$ cat src/rtl/mdu_pkg.sv
// Shared types and constants for the multiply/divide unit.
// Op and state encodings plus iteration count.
package mdu_pkg;

  localparam int WIDTH   = 32;
  localparam int MD_ITER = WIDTH;
  localparam int CNT_W   = $clog2(MD_ITER);

  typedef enum logic [1:0] {
    MD_MULT  = 2'b00,
    MD_MULTU = 2'b01,
    MD_DIV   = 2'b10,
    MD_DIVU  = 2'b11
  } md_op_e;

  typedef enum logic [1:0] {
    S_IDLE = 2'b00,
    S_RUN  = 2'b01,
    S_FIX  = 2'b10
  } md_state_e;

endpackage

$ cat src/rtl/mdu_if.sv
// Request/result bundle between the datapath and the MDU.
// The datapath is master; the MDU is slave.
interface mdu_if;
  import mdu_pkg::*;

  logic             Start;
  logic [1:0]       Op;
  logic [WIDTH-1:0] A;
  logic [WIDTH-1:0] B;
  logic             HiWe;
  logic             LoWe;
  logic             Busy;
  logic             Done;
  logic [WIDTH-1:0] HI;
  logic [WIDTH-1:0] LO;

  modport master (
    output Start, Op, A, B, HiWe, LoWe,
    input  Busy, Done, HI, LO
  );

  modport slave (
    input  Start, Op, A, B, HiWe, LoWe,
    output Busy, Done, HI, LO
  );

endinterface

$ cat src/rtl/mdu_step.sv
// One iteration of shift-add multiply or restoring divide.
// Purely combinational; the top owns all state.
module mdu_step
  import mdu_pkg::*;
#(
  parameter int W = WIDTH
) (
  input  logic           is_div,
  input  logic [2*W-1:0] acc,
  input  logic [W-1:0]   opnd,
  output logic [2*W-1:0] acc_next,
  output logic           q_bit
);

  logic [W:0]   sum;
  logic [W:0]   top;
  logic [W:0]   diff;
  logic [W-1:0] rem;

  always_comb begin
    sum      = '0;
    top      = '0;
    diff     = '0;
    rem      = '0;
    q_bit    = 1'b0;
    acc_next = acc;
    if (is_div) begin
      // Shifted partial remainder needs W+1 bits.
      top      = acc[2*W-1:W-1];
      diff     = top - {1'b0, opnd};
      q_bit    = ~diff[W];
      rem      = q_bit ? diff[W-1:0] : top[W-1:0];
      acc_next = {rem, acc[W-2:0], 1'b0};
    end else begin
      sum = {1'b0, acc[2*W-1:W]};
      if (acc[0]) begin
        sum = sum + {1'b0, opnd};
      end
      acc_next = {sum, acc[W-1:1]};
    end
  end

endmodule

$ cat src/rtl/mult_div_unit.sv
// Iterative MULT/MULTU/DIV/DIVU with HI/LO registers.
// Sign handling wraps an unsigned 32-step core.
module mult_div_unit
  import mdu_pkg::*;
(
  input  logic Clk,
  input  logic Rst_n,
  mdu_if.slave bus
);

  localparam int W = WIDTH;

  md_state_e      state_q, state_d;
  logic [CNT_W-1:0] cnt_q, cnt_d;
  logic [2*W-1:0] acc_q, acc_d;
  logic [W-1:0]   opnd_q, opnd_d;
  logic [W-1:0]   araw_q, araw_d;
  logic           div_q, div_d;
  logic           neg_q, neg_d;
  logic           rsgn_q, rsgn_d;
  logic           dz_q, dz_d;
  logic [W-1:0]   hi_q, hi_d;
  logic [W-1:0]   lo_q, lo_d;
  logic           done_q, done_d;

  logic [2*W-1:0] step_acc;
  logic           step_q;

  logic           op_div;
  logic           op_sgn;
  logic           sa;
  logic           sb;
  logic [2*W-1:0] prod;
  logic [W-1:0]   quo;
  logic [W-1:0]   rem;

  mdu_step #(.W(W)) u_step (
    .is_div   (div_q),
    .acc      (acc_q),
    .opnd     (opnd_q),
    .acc_next (step_acc),
    .q_bit    (step_q)
  );

  assign op_div = bus.Op[1];
  assign op_sgn = ~bus.Op[0];
  assign sa     = op_sgn & bus.A[W-1];
  assign sb     = op_sgn & bus.B[W-1];

  always_comb begin
    state_d = state_q;
    cnt_d   = cnt_q;
    acc_d   = acc_q;
    opnd_d  = opnd_q;
    araw_d  = araw_q;
    div_d   = div_q;
    neg_d   = neg_q;
    rsgn_d  = rsgn_q;
    dz_d    = dz_q;
    hi_d    = hi_q;
    lo_d    = lo_q;
    done_d  = 1'b0;
    prod    = neg_q ? -acc_q : acc_q;
    quo     = neg_q ? -acc_q[W-1:0] : acc_q[W-1:0];
    rem     = rsgn_q ? -acc_q[2*W-1:W] : acc_q[2*W-1:W];
    unique case (state_q)
      S_IDLE: begin
        if (bus.Start) begin
          state_d = S_RUN;
          cnt_d   = '0;
          acc_d   = {{W{1'b0}}, sa ? -bus.A : bus.A};
          opnd_d  = sb ? -bus.B : bus.B;
          araw_d  = bus.A;
          div_d   = op_div;
          neg_d   = sa ^ sb;
          rsgn_d  = sa;
          dz_d    = op_div & (bus.B == '0);
        end else begin
          if (bus.HiWe) hi_d = bus.A;
          if (bus.LoWe) lo_d = bus.A;
        end
      end
      S_RUN: begin
        acc_d = div_q ? {step_acc[2*W-1:1], step_q}
                      : step_acc;
        cnt_d = cnt_q + 1'b1;
        if (cnt_q == CNT_W'(MD_ITER - 1)) begin
          state_d = S_FIX;
        end
      end
      S_FIX: begin
        state_d = S_IDLE;
        done_d  = 1'b1;
        if (dz_q) begin
          hi_d = araw_q;
          lo_d = '1;
        end else if (div_q) begin
          hi_d = rem;
          lo_d = quo;
        end else begin
          hi_d = prod[2*W-1:W];
          lo_d = prod[W-1:0];
        end
      end
      default: state_d = S_IDLE;
    endcase
  end

  always_ff @(posedge Clk or negedge Rst_n) begin
    if (!Rst_n) begin
      state_q <= S_IDLE;
      cnt_q   <= '0;
      acc_q   <= '0;
      opnd_q  <= '0;
      araw_q  <= '0;
      div_q   <= 1'b0;
      neg_q   <= 1'b0;
      rsgn_q  <= 1'b0;
      dz_q    <= 1'b0;
      hi_q    <= '0;
      lo_q    <= '0;
      done_q  <= 1'b0;
    end else begin
      state_q <= state_d;
      cnt_q   <= cnt_d;
      acc_q   <= acc_d;
      opnd_q  <= opnd_d;
      araw_q  <= araw_d;
      div_q   <= div_d;
      neg_q   <= neg_d;
      rsgn_q  <= rsgn_d;
      dz_q    <= dz_d;
      hi_q    <= hi_d;
      lo_q    <= lo_d;
      done_q  <= done_d;
    end
  end

  assign bus.Busy = (state_q != S_IDLE);
  assign bus.Done = done_q;
  assign bus.HI   = hi_q;
  assign bus.LO   = lo_q;

endmodule

$ cat src/flat_wrapper.sv
// flat-port wrapper written by rule: the top's interface ports become plain ports
module mult_div_unit_flat import mdu_pkg::*;
  (Clk, Rst_n, bus_Start, bus_Op, bus_A, bus_B, bus_HiWe, bus_LoWe, bus_Busy, bus_Done, bus_HI, bus_LO);
  mdu_if bus_i ();
  input  logic Clk;
  input  logic Rst_n;
  input wire logic [$bits(bus_i.Start)-1:0] bus_Start;
  input wire logic [$bits(bus_i.Op)-1:0] bus_Op;
  input wire logic [$bits(bus_i.A)-1:0] bus_A;
  input wire logic [$bits(bus_i.B)-1:0] bus_B;
  input wire logic [$bits(bus_i.HiWe)-1:0] bus_HiWe;
  input wire logic [$bits(bus_i.LoWe)-1:0] bus_LoWe;
  output wire logic [$bits(bus_i.Busy)-1:0] bus_Busy;
  output wire logic [$bits(bus_i.Done)-1:0] bus_Done;
  output wire logic [$bits(bus_i.HI)-1:0] bus_HI;
  output wire logic [$bits(bus_i.LO)-1:0] bus_LO;
  assign bus_i.Start = bus_Start;
  assign bus_i.Op = bus_Op;
  assign bus_i.A = bus_A;
  assign bus_i.B = bus_B;
  assign bus_i.HiWe = bus_HiWe;
  assign bus_i.LoWe = bus_LoWe;
  assign bus_Busy = bus_i.Busy;
  assign bus_Done = bus_i.Done;
  assign bus_HI = bus_i.HI;
  assign bus_LO = bus_i.LO;
  mult_div_unit u_core (.Clk(Clk), .Rst_n(Rst_n), .bus(bus_i));
endmodule
$ cat config.mk
export PLATFORM = asap7
export DESIGN_NAME = mult_div_unit_flat
export DESIGN_NICKNAME = d
export VERILOG_FILES = /design/src/rtl/mdu_pkg.sv /design/src/rtl/mdu_if.sv /design/src/rtl/mdu_step.sv /design/src/rtl/mult_div_unit.sv /design/src/flat_wrapper.sv
export SDC_FILE = /design/constraint.sdc
export NUM_CORES = 1
export LEC_CHECK = 0
export BUFFER_PORTS_ARGS = -buffer_cell BUFx4_ASAP7_75t_R
export CAP_MARGIN = 10
export CORE_MARGIN = 1
export CORE_UTILIZATION = 50
export CORNER = TC
export CTS_CLUSTER_DIAMETER = 30
export CTS_CLUSTER_SIZE = 24
export DETAILED_ROUTE_END_ITERATION = 12
export PLACE_DENSITY_LB_ADDON = 0.3
export SYNTH_ARGS = -nofsm -noshare
export SYNTH_HDL_FRONTEND = slang
export SYNTH_SLANG_ARGS = --single-unit
$ cat constraint.sdc
# times in ps, capacitances in fF
create_clock -name Clk -period 1303 [get_ports Clk]
set_input_delay 195.45 -clock Clk [delete_from_list [all_inputs] [get_ports Clk]]
set_output_delay 195.45 -clock Clk [all_outputs]
set_load 1 [all_outputs]
== After elaboration in Yosys (flattened, before gate mapping) ==
Cells that the tools add are included.
Widths: inputs -> output; s select.
Cells by class
  $add $sub $neg: 8
  equal/unequal tests: 8
  mux-type cells: 27
  bitwise operators: 6
  reduce and logical (&&, ||, !) cells: 10
Operators with widths (count)
  $mux 32: 13
  $mux 64: 3
  $neg 32->32: 4
  $pmux 32 s2: 2
  $pmux 64 s2: 1
  $neg 64->64: 1
  $add 32x32->33: 1
  $mux 33: 1
  $sub 33x32->33: 1
  $logic_not 32->1: 1
  $pmux 5 s2: 1
  $ne 2x2->1 const B: 4
  $reduce_and 2->1: 3
  $reduce_and 3->1: 2
  $reduce_bool 2->1: 3
  $add 5x1->5 const B: 1
  $eq 5x5->1 const B: 1
  $mux 5: 1
  $mux 2: 2
  $pmux 2 s2: 1
  $and 1x1->1: 3
  $eq 2x1->1 const B: 1
  $eq 2x2->1 const B: 1
  $logic_not 2->1: 1
  4 further kinds: 6
Word-level totals
  bits in registers: 204
  bits of input ports: 71
  output and inout bits: 66
  word-level logic and storage cells: 71

== Logic depth before layout (Yosys ltp) ==
Gate-level depths: netlist (run 1).
  depth in word-level cells: 5
  mapped depth: 13
  depth with buffers taken out: 12

== Cells and area by module ==
Synthesis (run 1) repeated with hierarchy kept, for this count alone.
Second synthesis, totals
  cell total of the unflattened synthesis: 2543
  area, all modules: 314.039 um2
Modules (own cells, without submodules)
  mult_div_unit: instances 1, cells each 1466, area each 198.492 um2, seq. area each 77.332 um2
  mdu_step: instances 1, cells each 1077, area each 115.546 um2, seq. area each 0.000 um2

== Least setup slack after synthesis (run 1) ==
No wires, ideal clock.
  path kind: in2reg
  from: input port bus_B[4]
  to: register u_core.opnd_q[30]
  library setup time: 8.4 ps
  data arrival time: 643.9 ps
  data required time: 1294.6 ps
  slack: 650.7 ps
  stages on the path: 10
  buffers on the path: 0
  cells stage by stage: OR5x1 OR5x1 OR4x1 OR4x1 OR3x1 OR4x1 OR4x1 NAND2x1 XNOR2x2 OA21x2
Between the ends
  longest elaborated chain between the ends: 2
Ends and longest elaborated chain
  start, declared: line flat_wrapper.sv:10  | input wire logic [$bits(bus_i.B)-1:0] bus_B;
  $neg 32->32: line mult_div_unit.sv:72  | opnd_d = sb ? -bus.B : bus.B;
  $mux 32: line mult_div_unit.sv:72
  end signal, assigned: line mult_div_unit.sv:127  | opnd_q <= opnd_d;
  end, declared: line mult_div_unit.sv:16  | logic [W-1:0] opnd_q, opnd_d;
No other way between the ends.
A chain may end at the register's enable or synchronous reset.

== Worst setup path in the final report (run 1) ==
  from: input port bus_B[3]
  to: register u_core.opnd_q[30]
Same word-level chain as after synthesis.

==> results.json, run 1 <==
{
  "run_status": "complete, no violations",
  "syn-instance-count": 2286,
  "port_buffers": 136,
  "die_area_um2": 688,
  "rsz0062_at_grt": "no",
  "synth_top_area_share_pct": 26.4,
  "final_area_um2": 313,
  "initial_utilization_pct": 50.5,
  "drv_cap": 0,
  "hold_violations": 0,
  "synthArstFlopShare_pct": 100,
  "synth_warnings": 1,
  "layout_setup_ws_ps": 662,
  "path_delay_family": "simple AND/OR/NAND/NOR gates",
  "max_stage_delay_ps": 71,
  "wl_um": 7740,
  "fill_cells": 3030,
  "clockRootBuffer": "BUFx8",
  "via_count": 23300,
  "cp_common_cell": "OR4x1",
  "synth.avg_cell_area_um2": 0.128,
  "worst_pin_slew_ps": 257,
  "grt-ovfl-total": 0,
  "drive_above_1_share_pct": 43.1,
  "max_slew_margin_pct": 19.7,
  "globalRouteTotalUtil_pct": 13.0,
  "setup_violations": 0,
  "drc": 0,
  "cts_buffers": 12,
  "clock_latency_ps": 83,
  "ctsResizeCount": 0,
  "max_freq_ghz": 1.56,
  "row_count": 89,
  "cts_hold_buf": 0,
  "synthFlopType": "DFFASRHQNx1",
  "yosysUniqueCellTypes": 39,
  "intPower_w": 0.00130,
  "whs_ps": 57.0,
  "grt_pass1_wl_um": 11500,
  "die_h_um": 26.2,
  "p_per_area_nw_per_um2": 7070,
  "grt_pass1_vias": 20300,
  "htreeDepth": 1,
  "synth-seq-cells": 204,
  "place_area_um2": 309,
  "power.leakage_nw": 227,
  "gp_congestion": 0.613,
  "wl_per_cell_um": 2.93,
  "ir_drop_uv": 2330,
  "switching_power_w": 0.000920,
  "netSwitchingFraction_pct": 41.5,
  "grt_start_max_net_pins": 107,
  "yosysSeqAreaShare_pct": 26.4,
  "critPathArrivalTime_ps": 717,
  "seqPwrFrac_pct": 23.1,
  "antenna_cells": 0,
  "cts_tree": "done",
  "ant_nets": 0,
  "fin_tns_setup_ps": 0,
  "crit_fanout": 6,
  "dp_hpwl_um": 5760,
  "cp-start-kind": "input port",
  "die_x_um": 26.2,
  "critPathKind": "input port to register",
  "hold_path.class": "register to register",
  "area_growth_pct": 6.79,
  "drt_iter0_drc": 600,
  "core_area_um2": 581,
  "vias_per_cell": 8.80,
  "critPathRequiredTime_ps": 1378,
  "syn_area_um2": 293,
  "cts_sinks": 204,
  "cpMaxStageDelayCell": "OR5x1",
  "finalMaxSlewViolations": 0,
  "min_period_over_period_pct": 49.2,
  "post-cts-setup-buffers": 0,
  "cts.clk_slew.worst_paths_ps": 20,
  "pre_cts_ws_ps": 574,
  "worst_setup_path_end_kind": "register",
  "period_needed_ps": 641,
  "power_frac_comb_pct": 71.1,
  "synthTopCellsByArea": "DFFASRHQNx1 (26%), XNOR2x2 (12%), AO21x1 (6.9%), OA21x2 (6.1%), AND2x2 (4.9%)",
  "clock-skew-final_ps": 8.60,
  "crit_buf_inv": 1,
  "first_pass_iters": 4,
  "nets": 2537,
  "clockPowerShare_pct": 5.8,
  "io_pins": 137,
  "final_core_util_pct": 53.9,
  "yosys.area.top_type": "DFFASRHQNx1",
  "crit_chain": "BUFx4, OR5x1, OR5x1, OR4x1, OR4x1, OR3x1, OR4x1, OR4x1, NAND2x1, XNOR2x2, OA21x2",
  "clockBufferDepth": 3
}
cell usage in the layout, fill, tap and decap left out, types with 4 or more instances in the layout:
master	synthesis	final
AND2x2	166	166
AND3x1	76	76
AND4x1	39	39
AND5x1	19	19
AO211x2	4	4
AO21x1	231	230
AO221x1	19	19
AO222x2	52	52
AO22x1	15	15
AO32x1	21	21
AOI211x1	11	11
AOI21x1	40	40
AOI22x1	5	5
BUFx16f	0	10
BUFx3	0	11
BUFx4	0	135
DFFASRHQNx1	204	204
INVx1	159	157
MAJx2	37	37
NAND2x1	107	107
NAND3x1	6	6
NOR2x1	78	78
OA211x2	89	89
OA21x2	176	176
OA22x2	9	9
OA31x2	10	10
OAI21x1	45	45
OAI22x1	8	8
OR2x2	77	77
OR3x1	76	76
OR4x1	27	27
OR5x1	8	8
TIEHIx1	1	204
XNOR2x2	213	213
XOR2x2	56	56
worst paths after layout:
path                            depth (start not counted)              start  slack [ps]                end
worst max-delay path                                   11           bus_B[3]         662  u_core.opnd_q[30]
worst min-delay path                                    1  u_core.bus.HI[11]          57  u_core.bus.HI[11]
worst max register to register                         10   u_core.acc_q[39]         664   u_core.acc_q[50]
worst min register to register                          1  u_core.bus.HI[11]          57  u_core.bus.HI[11]
max in group asynchronous                               2              Rst_n         963  u_core.bus.HI[12]
min in group asynchronous                               1              Rst_n         124  u_core.bus.LO[11]
cells by family after synthesis:
family                     count (synthesis)  share of synthesized area (%)
AOI/OAI and AO/OA                        744                           28.9
xor gates and xnor gates                 269                           14.7
adders and majority gates                 39                           1.79
buffers and inverters                    347                           7.04
DFF                                      204                           26.4
other                                      1                         0.0149
and+or+nand+nor                          682                           21.2
layout make-up:
class	count	area, um^2	share of cell area (%)
clock buffers	13	3.73	1.19
clock inverters	1	0.350	0.112
inverters	159	6.98	2.23
multi-input cells	1734	195	62.4
flip-flops and latches	204	77.3	24.7
well taps	178	5.19	1.66
tie cells	204	8.92	2.85
repair buffers	149	15.4	4.93
state kept, by name (all words and copies together) (netlist names):
register / cells
u_core.bus.HI: 32
u_core.cnt_q: 5
u_core.bus.Done: 1
u_core.neg_q: 1
u_core.araw_q: 32
u_core.opnd_q: 32
u_core.div_q: 1
u_core.acc_q: 64
u_core.rsgn_q: 1
u_core.state_q: 2
u_core.bus.LO: 32
u_core.dz_q: 1
power groups by stage:
stage	Combinational (W)	Sequential, W	Clock [W]
2_1_floorplan	0.00148	0.000387	0
3_3_place_gp	0.00154	0.000508	0
3_5_place_dp	0.00156	0.000511	0
4_1_cts	0.00156	0.000507	0.000128
5_1_grt	0.00163	0.000518	0.000133
6_report	0.00158	0.000511	0.000128
synthesized netlist by cell type (19+ instances only):
cell         count
DFFASRHQNx1    204
OA21x2         176
AO32x1          21
INVx1          159
AND3x1          76
OR4x1           27
AO222x2         52
NAND2x1        107
AO221x1         19
AND5x1          19
XNOR2x2        213
BUFx2          188
AOI21x1         40
XOR2x2          56
OR2x2           77
OR3x1           76
AND4x1          39
AND2x2         166
OAI21x1         45
MAJx2           37
OA211x2         89
AO21x1         231
NOR2x1          78
per-stage QoR:
stage | power [W] | cells
after global routing | 0.00228 | 2642
after detailed placement | 0.00207 | 2627
after CTS | 0.00220 | 2641
after global placement | 0.00205 | 2627
final | 0.00222 | 2642
after floorplan | 0.00187 | 2489
metal layers:
metal / wire length (um) / share of wire (%) / track usage [%] / vias to the layer above
M1: - / - / - / 8216
M6: 1 / 0.013 / 0 / 0
M7: 0 / 0 / 0 / -
M3: 3830 / 49 / 27.1 / 1887
M4: 953 / 12 / 2.58 / 194
M5: 311 / 4.0 / 3.64 / 4
M2: 2650 / 34 / 30.1 / 13000
Power figures use the tool's default switching activity.
==> run 2, diff against run 1 <==
--- a/config.mk
+++ b/config.mk
@@ -5,6 +5,7 @@
 export SDC_FILE = /design/constraint.sdc
 export NUM_CORES = 1
 export LEC_CHECK = 0
+export ABC_AREA = 1
 export BUFFER_PORTS_ARGS = -buffer_cell BUFx4_ASAP7_75t_R
 export CAP_MARGIN = 10
 export CORE_MARGIN = 1
==> constraint.sdc (replaced) <==
# times in ps, capacitances in fF
create_clock -name Clk -period 667 [get_ports Clk]
set_input_delay 100.05 -clock Clk [delete_from_list [all_inputs] [get_ports Clk]]
set_output_delay 100.05 -clock Clk [all_outputs]
set_load 1 [all_outputs]
==> run 2 against run 1 <==
  * Synthesized cell count increased by 25%
  * Worst hold slack worse by 39 ps
  * Register-to-register slack worse by 520 ps
  * Die area rose by 12%
  * Via count grew 11%
  * Core utilization is 0.46 points lower
  * Sequential cell count unchanged
  * Clock power up 98%
  * Sequential share of layout area fell by 2.8 points
  * Total power grew 130%
  * Sequential power up 91%
==> results.json, run 2 <==
{
  "post-cts-setup-buffers": 0,
  "grt_pass1_vias": 23100,
  "largest_register_ff_count": 64,
  "die_h_um": 27.8,
  "fin_tns_setup_ps": 0,
  "nets": 3121,
  "critPathKind": "register to register",
  "port_buffers": 136,
  "crit_chain": "INVx2, NOR2x1, FAx1, NAND2x1, AOI21x1, NAND2x1, AOI21x1, OAI21x1, NAND3x1, NAND2x2, NAND2x1, AOI21x1, OAI21x1",
  "synth_top_area_share_pct": 23.2,
  "final_common_cell": "INVx1",
  "max_slew_margin_pct": 10.6,
  "seqPwrFrac_pct": 19.5,
  "cpMaxStageDelayCell": "DFFASRHQNx1",
  "cp_num_cells": 13,
  "power_frac_comb_pct": 75.4,
  "max_stage_delay_ps": 92,
  "crit_start": "u_core.acc_q[31]",
  "row_count": 95,
  "reg2regPathDepth": 13,
  "clock-skew-final_ps": 10.6,
  "io_pins": 137,
  "synth_warnings": 1,
  "cts_hold_buf": 0,
  "clockBufferDepth": 3,
  "syn-instance-count": 2860,
  "clockPowerShare_pct": 5.1,
  "max_freq_ghz": 1.91,
  "switching_power_w": 0.00260,
  "final_cell_mix": "INVx1 (326), AOI21x1 (309), AO21x1 (300), NOR2x1 (284), OAI21x1 (241)",
  "htreeDepth": 1,
  "seq_area_um2": 77.3,
  "finalMaxSlewViolations": 0,
  "period_needed_ps": 525,
  "cts_buffers": 12,
  "gp_congestion": 0.596,
  "synth.most_common_cell": "INVx1",
  "min_period_over_period_pct": 78.7,
  "vias_per_cell": 7.86,
  "synthArstFlopShare_pct": 100,
  "globalRouteTotalUtil_pct": 13.4,
  "cp-start-kind": "register",
  "clock_latency_ps": 87,
  "ir_drop_uv": 6880,
  "ctsResizeCount": 0,
  "crit_fanout": 31,
  "clockRootBuffer": "BUFx8",
  "worst_setup_path_end_kind": "register",
  "multi_input_area_um2": 223,
  "drv_cap": 0,
  "hold_path.class": "input port to asynchronous set/reset pin",
  "grt-ovfl-total": 0,
  "grt_start_max_net_pins": 132,
  "die_area_um2": 773,
  "drc": 0,
  "synthTopCellsByArea": "DFFASRHQNx1 (23%), AOI21x1 (11%), OAI21x1 (8.4%), AO21x1 (7.9%), NOR2x1 (7.5%)",
  "synth.avg_cell_area_um2": 0.116,
  "yosys.area.top_type": "DFFASRHQNx1",
  "path_delay_family": "simple AND/OR/NAND/NOR gates",
  "yosysSeqAreaShare_pct": 23.2,
  "hold_violations": 0,
  "fill_cells": 3615,
  "wl_um": 8740,
  "cts.clk_slew.worst_paths_ps": 22,
  "synthFlopType": "DFFASRHQNx1",
  "wl_per_cell_um": 2.66,
  "first_pass_iters": 4,
  "netSwitchingFraction_pct": 52.2,
  "syn_area_um2": 333,
  "worstReg2RegStart": "u_core.acc_q[31]",
  "power.leakage_nw": 247,
  "critPathRequiredTime_ps": 722,
  "yosysUniqueCellTypes": 41,
  "worst_pin_slew_ps": 286,
  "die_x_um": 27.8,
  "rsz0062_at_grt": "no",
  "p_per_area_nw_per_um2": 14100,
  "crit_buf_inv": 1,
  "setup_violations": 0,
  "synth-seq-cells": 204,
  "critPathArrivalTime_ps": 580,
  "finalPower_w": 0.00499,
  "r2r_setup_slack_ps": 142,
  "top_register": "u_core.acc_q",
  "core_area_um2": 661,
  "dp_hpwl_um": 6910,
  "cts_tree": "done",
  "drive_above_1_share_pct": 22.7,
  "cts_sinks": 204,
  "drt_iter0_drc": 458,
  "via_count": 25800,
  "ant_nets": 0,
  "area_growth_pct": 6.07,
  "initial_utilization_pct": 50.4,
  "synthTopCellsByCount": "INVx1 (329), AOI21x1 (309), AO21x1 (300)",
  "intPower_w": 0.00238,
  "antenna_cells": 0,
  "run_status": "complete, no violations",
  "grt_pass1_wl_um": 13100
}
-- run 2: cell count changes after synthesis, moves of 52 or more --
| cell | previous run | this run |
|---|---|---|
| AO21x1 | 231 | 300 |
| AO222x2 | 52 | 0 |
| NOR2x1 | 78 | 284 |
| NAND2x1 | 107 | 239 |
| OA211x2 | 89 | 2 |
| AOI21x1 | 40 | 309 |
| XNOR2x2 | 213 | 47 |
| OA21x2 | 176 | 114 |
| OAI21x1 | 45 | 241 |
| OR2x2 | 77 | 22 |
| INVx1 | 159 | 329 |
| XOR2x2 | 56 | 120 |
| BUFx2 | 188 | 120 |
-- run 2: routing by layer --
| metal | up-vias | GRT usage, % | routed length, um |
|---|---|---|---|
| M6 | 0 | 0 | 0 |
| M2 | 14500 | 30.7 | 3020 |
| M7 | - | 0 | 0 |
| M4 | 106 | 2.86 | 1030 |
| M1 | 9496 | - | - |
| M3 | 1762 | 29.3 | 4530 |
| M5 | 2 | 1.85 | 164 |
-- run 2: final cells by class --
type	count	share of cell area, %
clock buffer	13	1.06
clock inverter	1	0.0991
inverter	349	4.43
multi-input combinational	2114	63.3
sequential	204	21.9
tap	238	1.97
tie	204	2.53
timing repair buffer	163	4.75
-- run 2: cells by family after synthesis --
| kind of cell | Yosys count | share of synthesized area, % |
|---|---|---|
| other | 1 | 0.0131 |
| and+or+nand+nor | 927 | 26.0 |
| buffers and inverters | 541 | 9.65 |
| xor gates and xnor gates | 173 | 8.36 |
| AOI/OAI and AO/OA | 996 | 32.0 |
| DFF | 204 | 23.2 |
| adders and majority gates | 18 | 0.753 |
-- run 2: metrics by stage --
step	area (um^2)	hold slack (ps)	worst slack [ps]	instances	utilization (%)
global placement	349	59.5	175	3272	52.8
CTS	353	16.2	158	3286	53.4
global route	353	16.0	129	3286	53.4
finish	353	17.7	142	3286	53.4
detailed placement	349	60.0	165	3272	52.8
floorplan	342	56.4	276	3063	-
-- run 2: worst paths after layout --
path,end
setup / recovery,u_core.acc_q[57]
hold / removal,u_core.bus.HI[19]
min in group Clk,u_core.araw_q[16]
max in group asynchronous,u_core.state_q[1]
setup reg to reg,u_core.acc_q[57]
hold reg to reg,u_core.cnt_q[4]
-- run 2: power by group through the flow --
stage	Combinational [W]	Sequential (W)	Clock, W
after floorplan	0.00349	0.000763	0
after global placement	0.00369	0.000972	0
after detailed placement	0.00372	0.000978	0
after CTS	0.00373	0.000969	0.000253
after global routing	0.00390	0.000990	0.000264
final	0.00376	0.000974	0.000253
-- run 2: worst register-to-register path: stages, from the launching register on --
cell and delay (ps):
DFFASRHQNx1 92, INVx2 36, NOR2x1 28, FAx1 64, NAND2x1 21, AOI21x1 20, NAND2x1 13, AOI21x1 17
OAI21x1 19, NAND3x1 27, NAND2x2 68, NAND2x1 60, AOI21x1 19, OAI21x1 14
==> run 3, diff against run 2 <==
==> constraint.sdc (replaced) <==
# times in ps, capacitances in fF
create_clock -name Clk -period 440 [get_ports Clk]
set_input_delay 66 -clock Clk [delete_from_list [all_inputs] [get_ports Clk]]
set_output_delay 66 -clock Clk [all_outputs]
set_load 1 [all_outputs]
==> run 3 against run 2 <==
  * Clock power increased by 52%
  * Worst hold slack got worse by 9.1 ps
  * Clock skew decreased by 1.6 ps
  * First-iteration DRC count increased by 20%
  * Cell count increased by 2.9%
  * Count of clock-buffer cells in the layout unchanged
==> results.json, run 3 (same netlist as run 2, synthesis figures left out) <==
{
  "grt_pass1_wl_um": 13500,
  "ir_drop_uv": 6940,
  "area_growth_pct": 8.74,
  "fill_cells": 3588,
  "p_per_area_nw_per_um2": 21400,
  "vias_per_cell": 7.83,
  "die_area_um2": 773,
  "critPathArrivalTime_ps": 486,
  "post-cts-setup-buffers": 0,
  "first_pass_iters": 4,
  "cts_tree": "done",
  "drive_above_1_share_pct": 25.0,
  "io_pins": 137,
  "antenna_cells": 0,
  "critPathRequiredTime_ps": 497,
  "critPathKind": "register to register",
  "drc": 0,
  "final_cell_mix": "INVx1 (326), AOI21x1 (309), AO21x1 (300), NOR2x1 (284), OAI21x1 (241)",
  "final_core_util_pct": 54.8,
  "largest_register_ff_count": 64,
  "port_buffers": 136,
  "max_stage_delay_ps": 85,
  "clock-skew-final_ps": 9.02,
  "wl_um": 9000,
  "ant_nets": 0,
  "pre_cts_ws_ps": 26.5,
  "worst_setup_path_end_kind": "register",
  "cpMaxStageDelayCell": "DFFASRHQNx1",
  "period_needed_ps": 430,
  "drv_cap": 0,
  "place_inst": 3363,
  "seq_area_um2": 77.3,
  "cts_sinks": 204,
  "final_cells": 3380,
  "cp-start-kind": "register",
  "drt_iter0_drc": 550,
  "gp_congestion": 0.623,
  "cts.clk_slew.worst_paths_ps": 19,
  "max_freq_ghz": 2.33,
  "fin_tns_setup_ps": 0,
  "clock_latency_ps": 85,
  "grt_pass1_vias": 23600,
  "hold_path.class": "input port to asynchronous set/reset pin",
  "dp_hpwl_um": 7200,
  "multi_input_area_um2": 223,
  "grt-ovfl-total": 0,
  "row_count": 95,
  "power.leakage_nw": 259,
  "nets": 3215,
  "layout_setup_ws_ps": 10.3,
  "clockRootBuffer": "BUFx8",
  "min_period_over_period_pct": 97.7,
  "core_area_um2": 661,
  "rsz0062_at_grt": "no",
  "grt_start_max_net_pins": 129,
  "cts_buffers": 12,
  "cts_hold_buf": 2,
  "crit_fanout": 10,
  "finalMaxSlewViolations": 0,
  "via_count": 26500,
  "crit_chain": "INVx2, NAND2x1, NAND2x1, NOR2x2, NAND2x2, NOR2x2, AOI21x1, INVx2, OAI21x1, NAND2x2, BUFx6f, AO21x1, AOI22x1",
  "hold_violations": 0,
  "worst_pin_slew_ps": 314,
  "globalRouteTotalUtil_pct": 13.9,
  "run_status": "complete, no violations",
  "die_x_um": 27.8,
  "setup_violations": 0,
  "crit_buf_inv": 3,
  "wl_per_cell_um": 2.66,
  "clockBufferDepth": 3,
  "die_h_um": 27.8,
  "final_common_cell": "INVx1",
  "htreeDepth": 1,
  "initial_utilization_pct": 50.4,
  "max_slew_margin_pct": 1.99,
  "path_delay_family": "simple AND/OR/NAND/NOR gates",
  "ctsResizeCount": 0,
  "top_register": "u_core.acc_q"
}
-- run 3: cell types whose count changed in the layout (fill, tap and decap cells not counted), sizes merged --
cell  previous run  this run
BUF            176       270
-- run 3: worst paths after layout --
kind                                         from                end  depth (start not counted)  slack, ps
worst min-delay path                        Rst_n  u_core.araw_q[19]                          3          9
worst max register to register  u_core.opnd_q[25]    u_core.acc_q[0]                         13         10
min in group Clk                        bus_A[17]  u_core.araw_q[17]                          2         12
worst max-delay path            u_core.opnd_q[25]    u_core.acc_q[0]                         13         10
max in group asynchronous                   Rst_n   u_core.opnd_q[4]                          4        303
worst min register to register    u_core.cnt_q[4]    u_core.cnt_q[4]                          1         60
-- run 3: routing by layer --
| metal | wire, um | GRT usage (%) | share of wire [%] | vias up |
|---|---|---|---|---|
| M6 | 0 | 0 | 0 | 0 |
| M3 | 4580 | 29.7 | 51 | 2031 |
| M7 | 0 | 0 | 0 | - |
| M5 | 168 | 1.89 | 1.9 | 0 |
| M1 | - | - | - | 9685 |
| M2 | 3040 | 32.3 | 34 | 14600 |
| M4 | 1220 | 3.23 | 14 | 120 |
-- run 3: worst register-to-register path, stage by stage, from the launching register on --
cell,delay (ps)
DFFASRHQNx1,85
INVx2,25
NAND2x1,19
NAND2x1,26
NOR2x2,23
NAND2x2,22
NOR2x2,19
AOI21x1,27
INVx2,15
OAI21x1,19
NAND2x2,29
BUFx6f,40
AO21x1,37
AOI22x1,15
-- run 3: per-stage QoR --
stage	instance area, um^2	power, W	hold slack, ps
2_1_floorplan	342	0.00645	44.8
3_3_place_gp	357	0.00723	59.1
3_5_place_dp	357	0.00730	59.7
4_1_cts	362	0.00768	7.76
5_1_grt	362	0.00800	6.24
6_report	362	0.00773	8.58
-- run 3: layout make-up --
type / instances / area share, %
clock inverters: 1 / 0.0967
multi-input cells: 2114 / 61.7
well taps: 238 / 1.92
repair buffers: 257 / 7.09
tie cells: 204 / 2.47
clock buffers: 13 / 1.03
flip-flops and latches: 204 / 21.4
inverters: 349 / 4.32
-- run 3: power breakdown --
group / switching [W] / total (W) / internal (W)
logic: 0.00347 / 0.00607 / 0.00260
registers: 0.000307 / 0.00127 / 0.000967
clock network: 0.000202 / 0.000385 / 0.000183
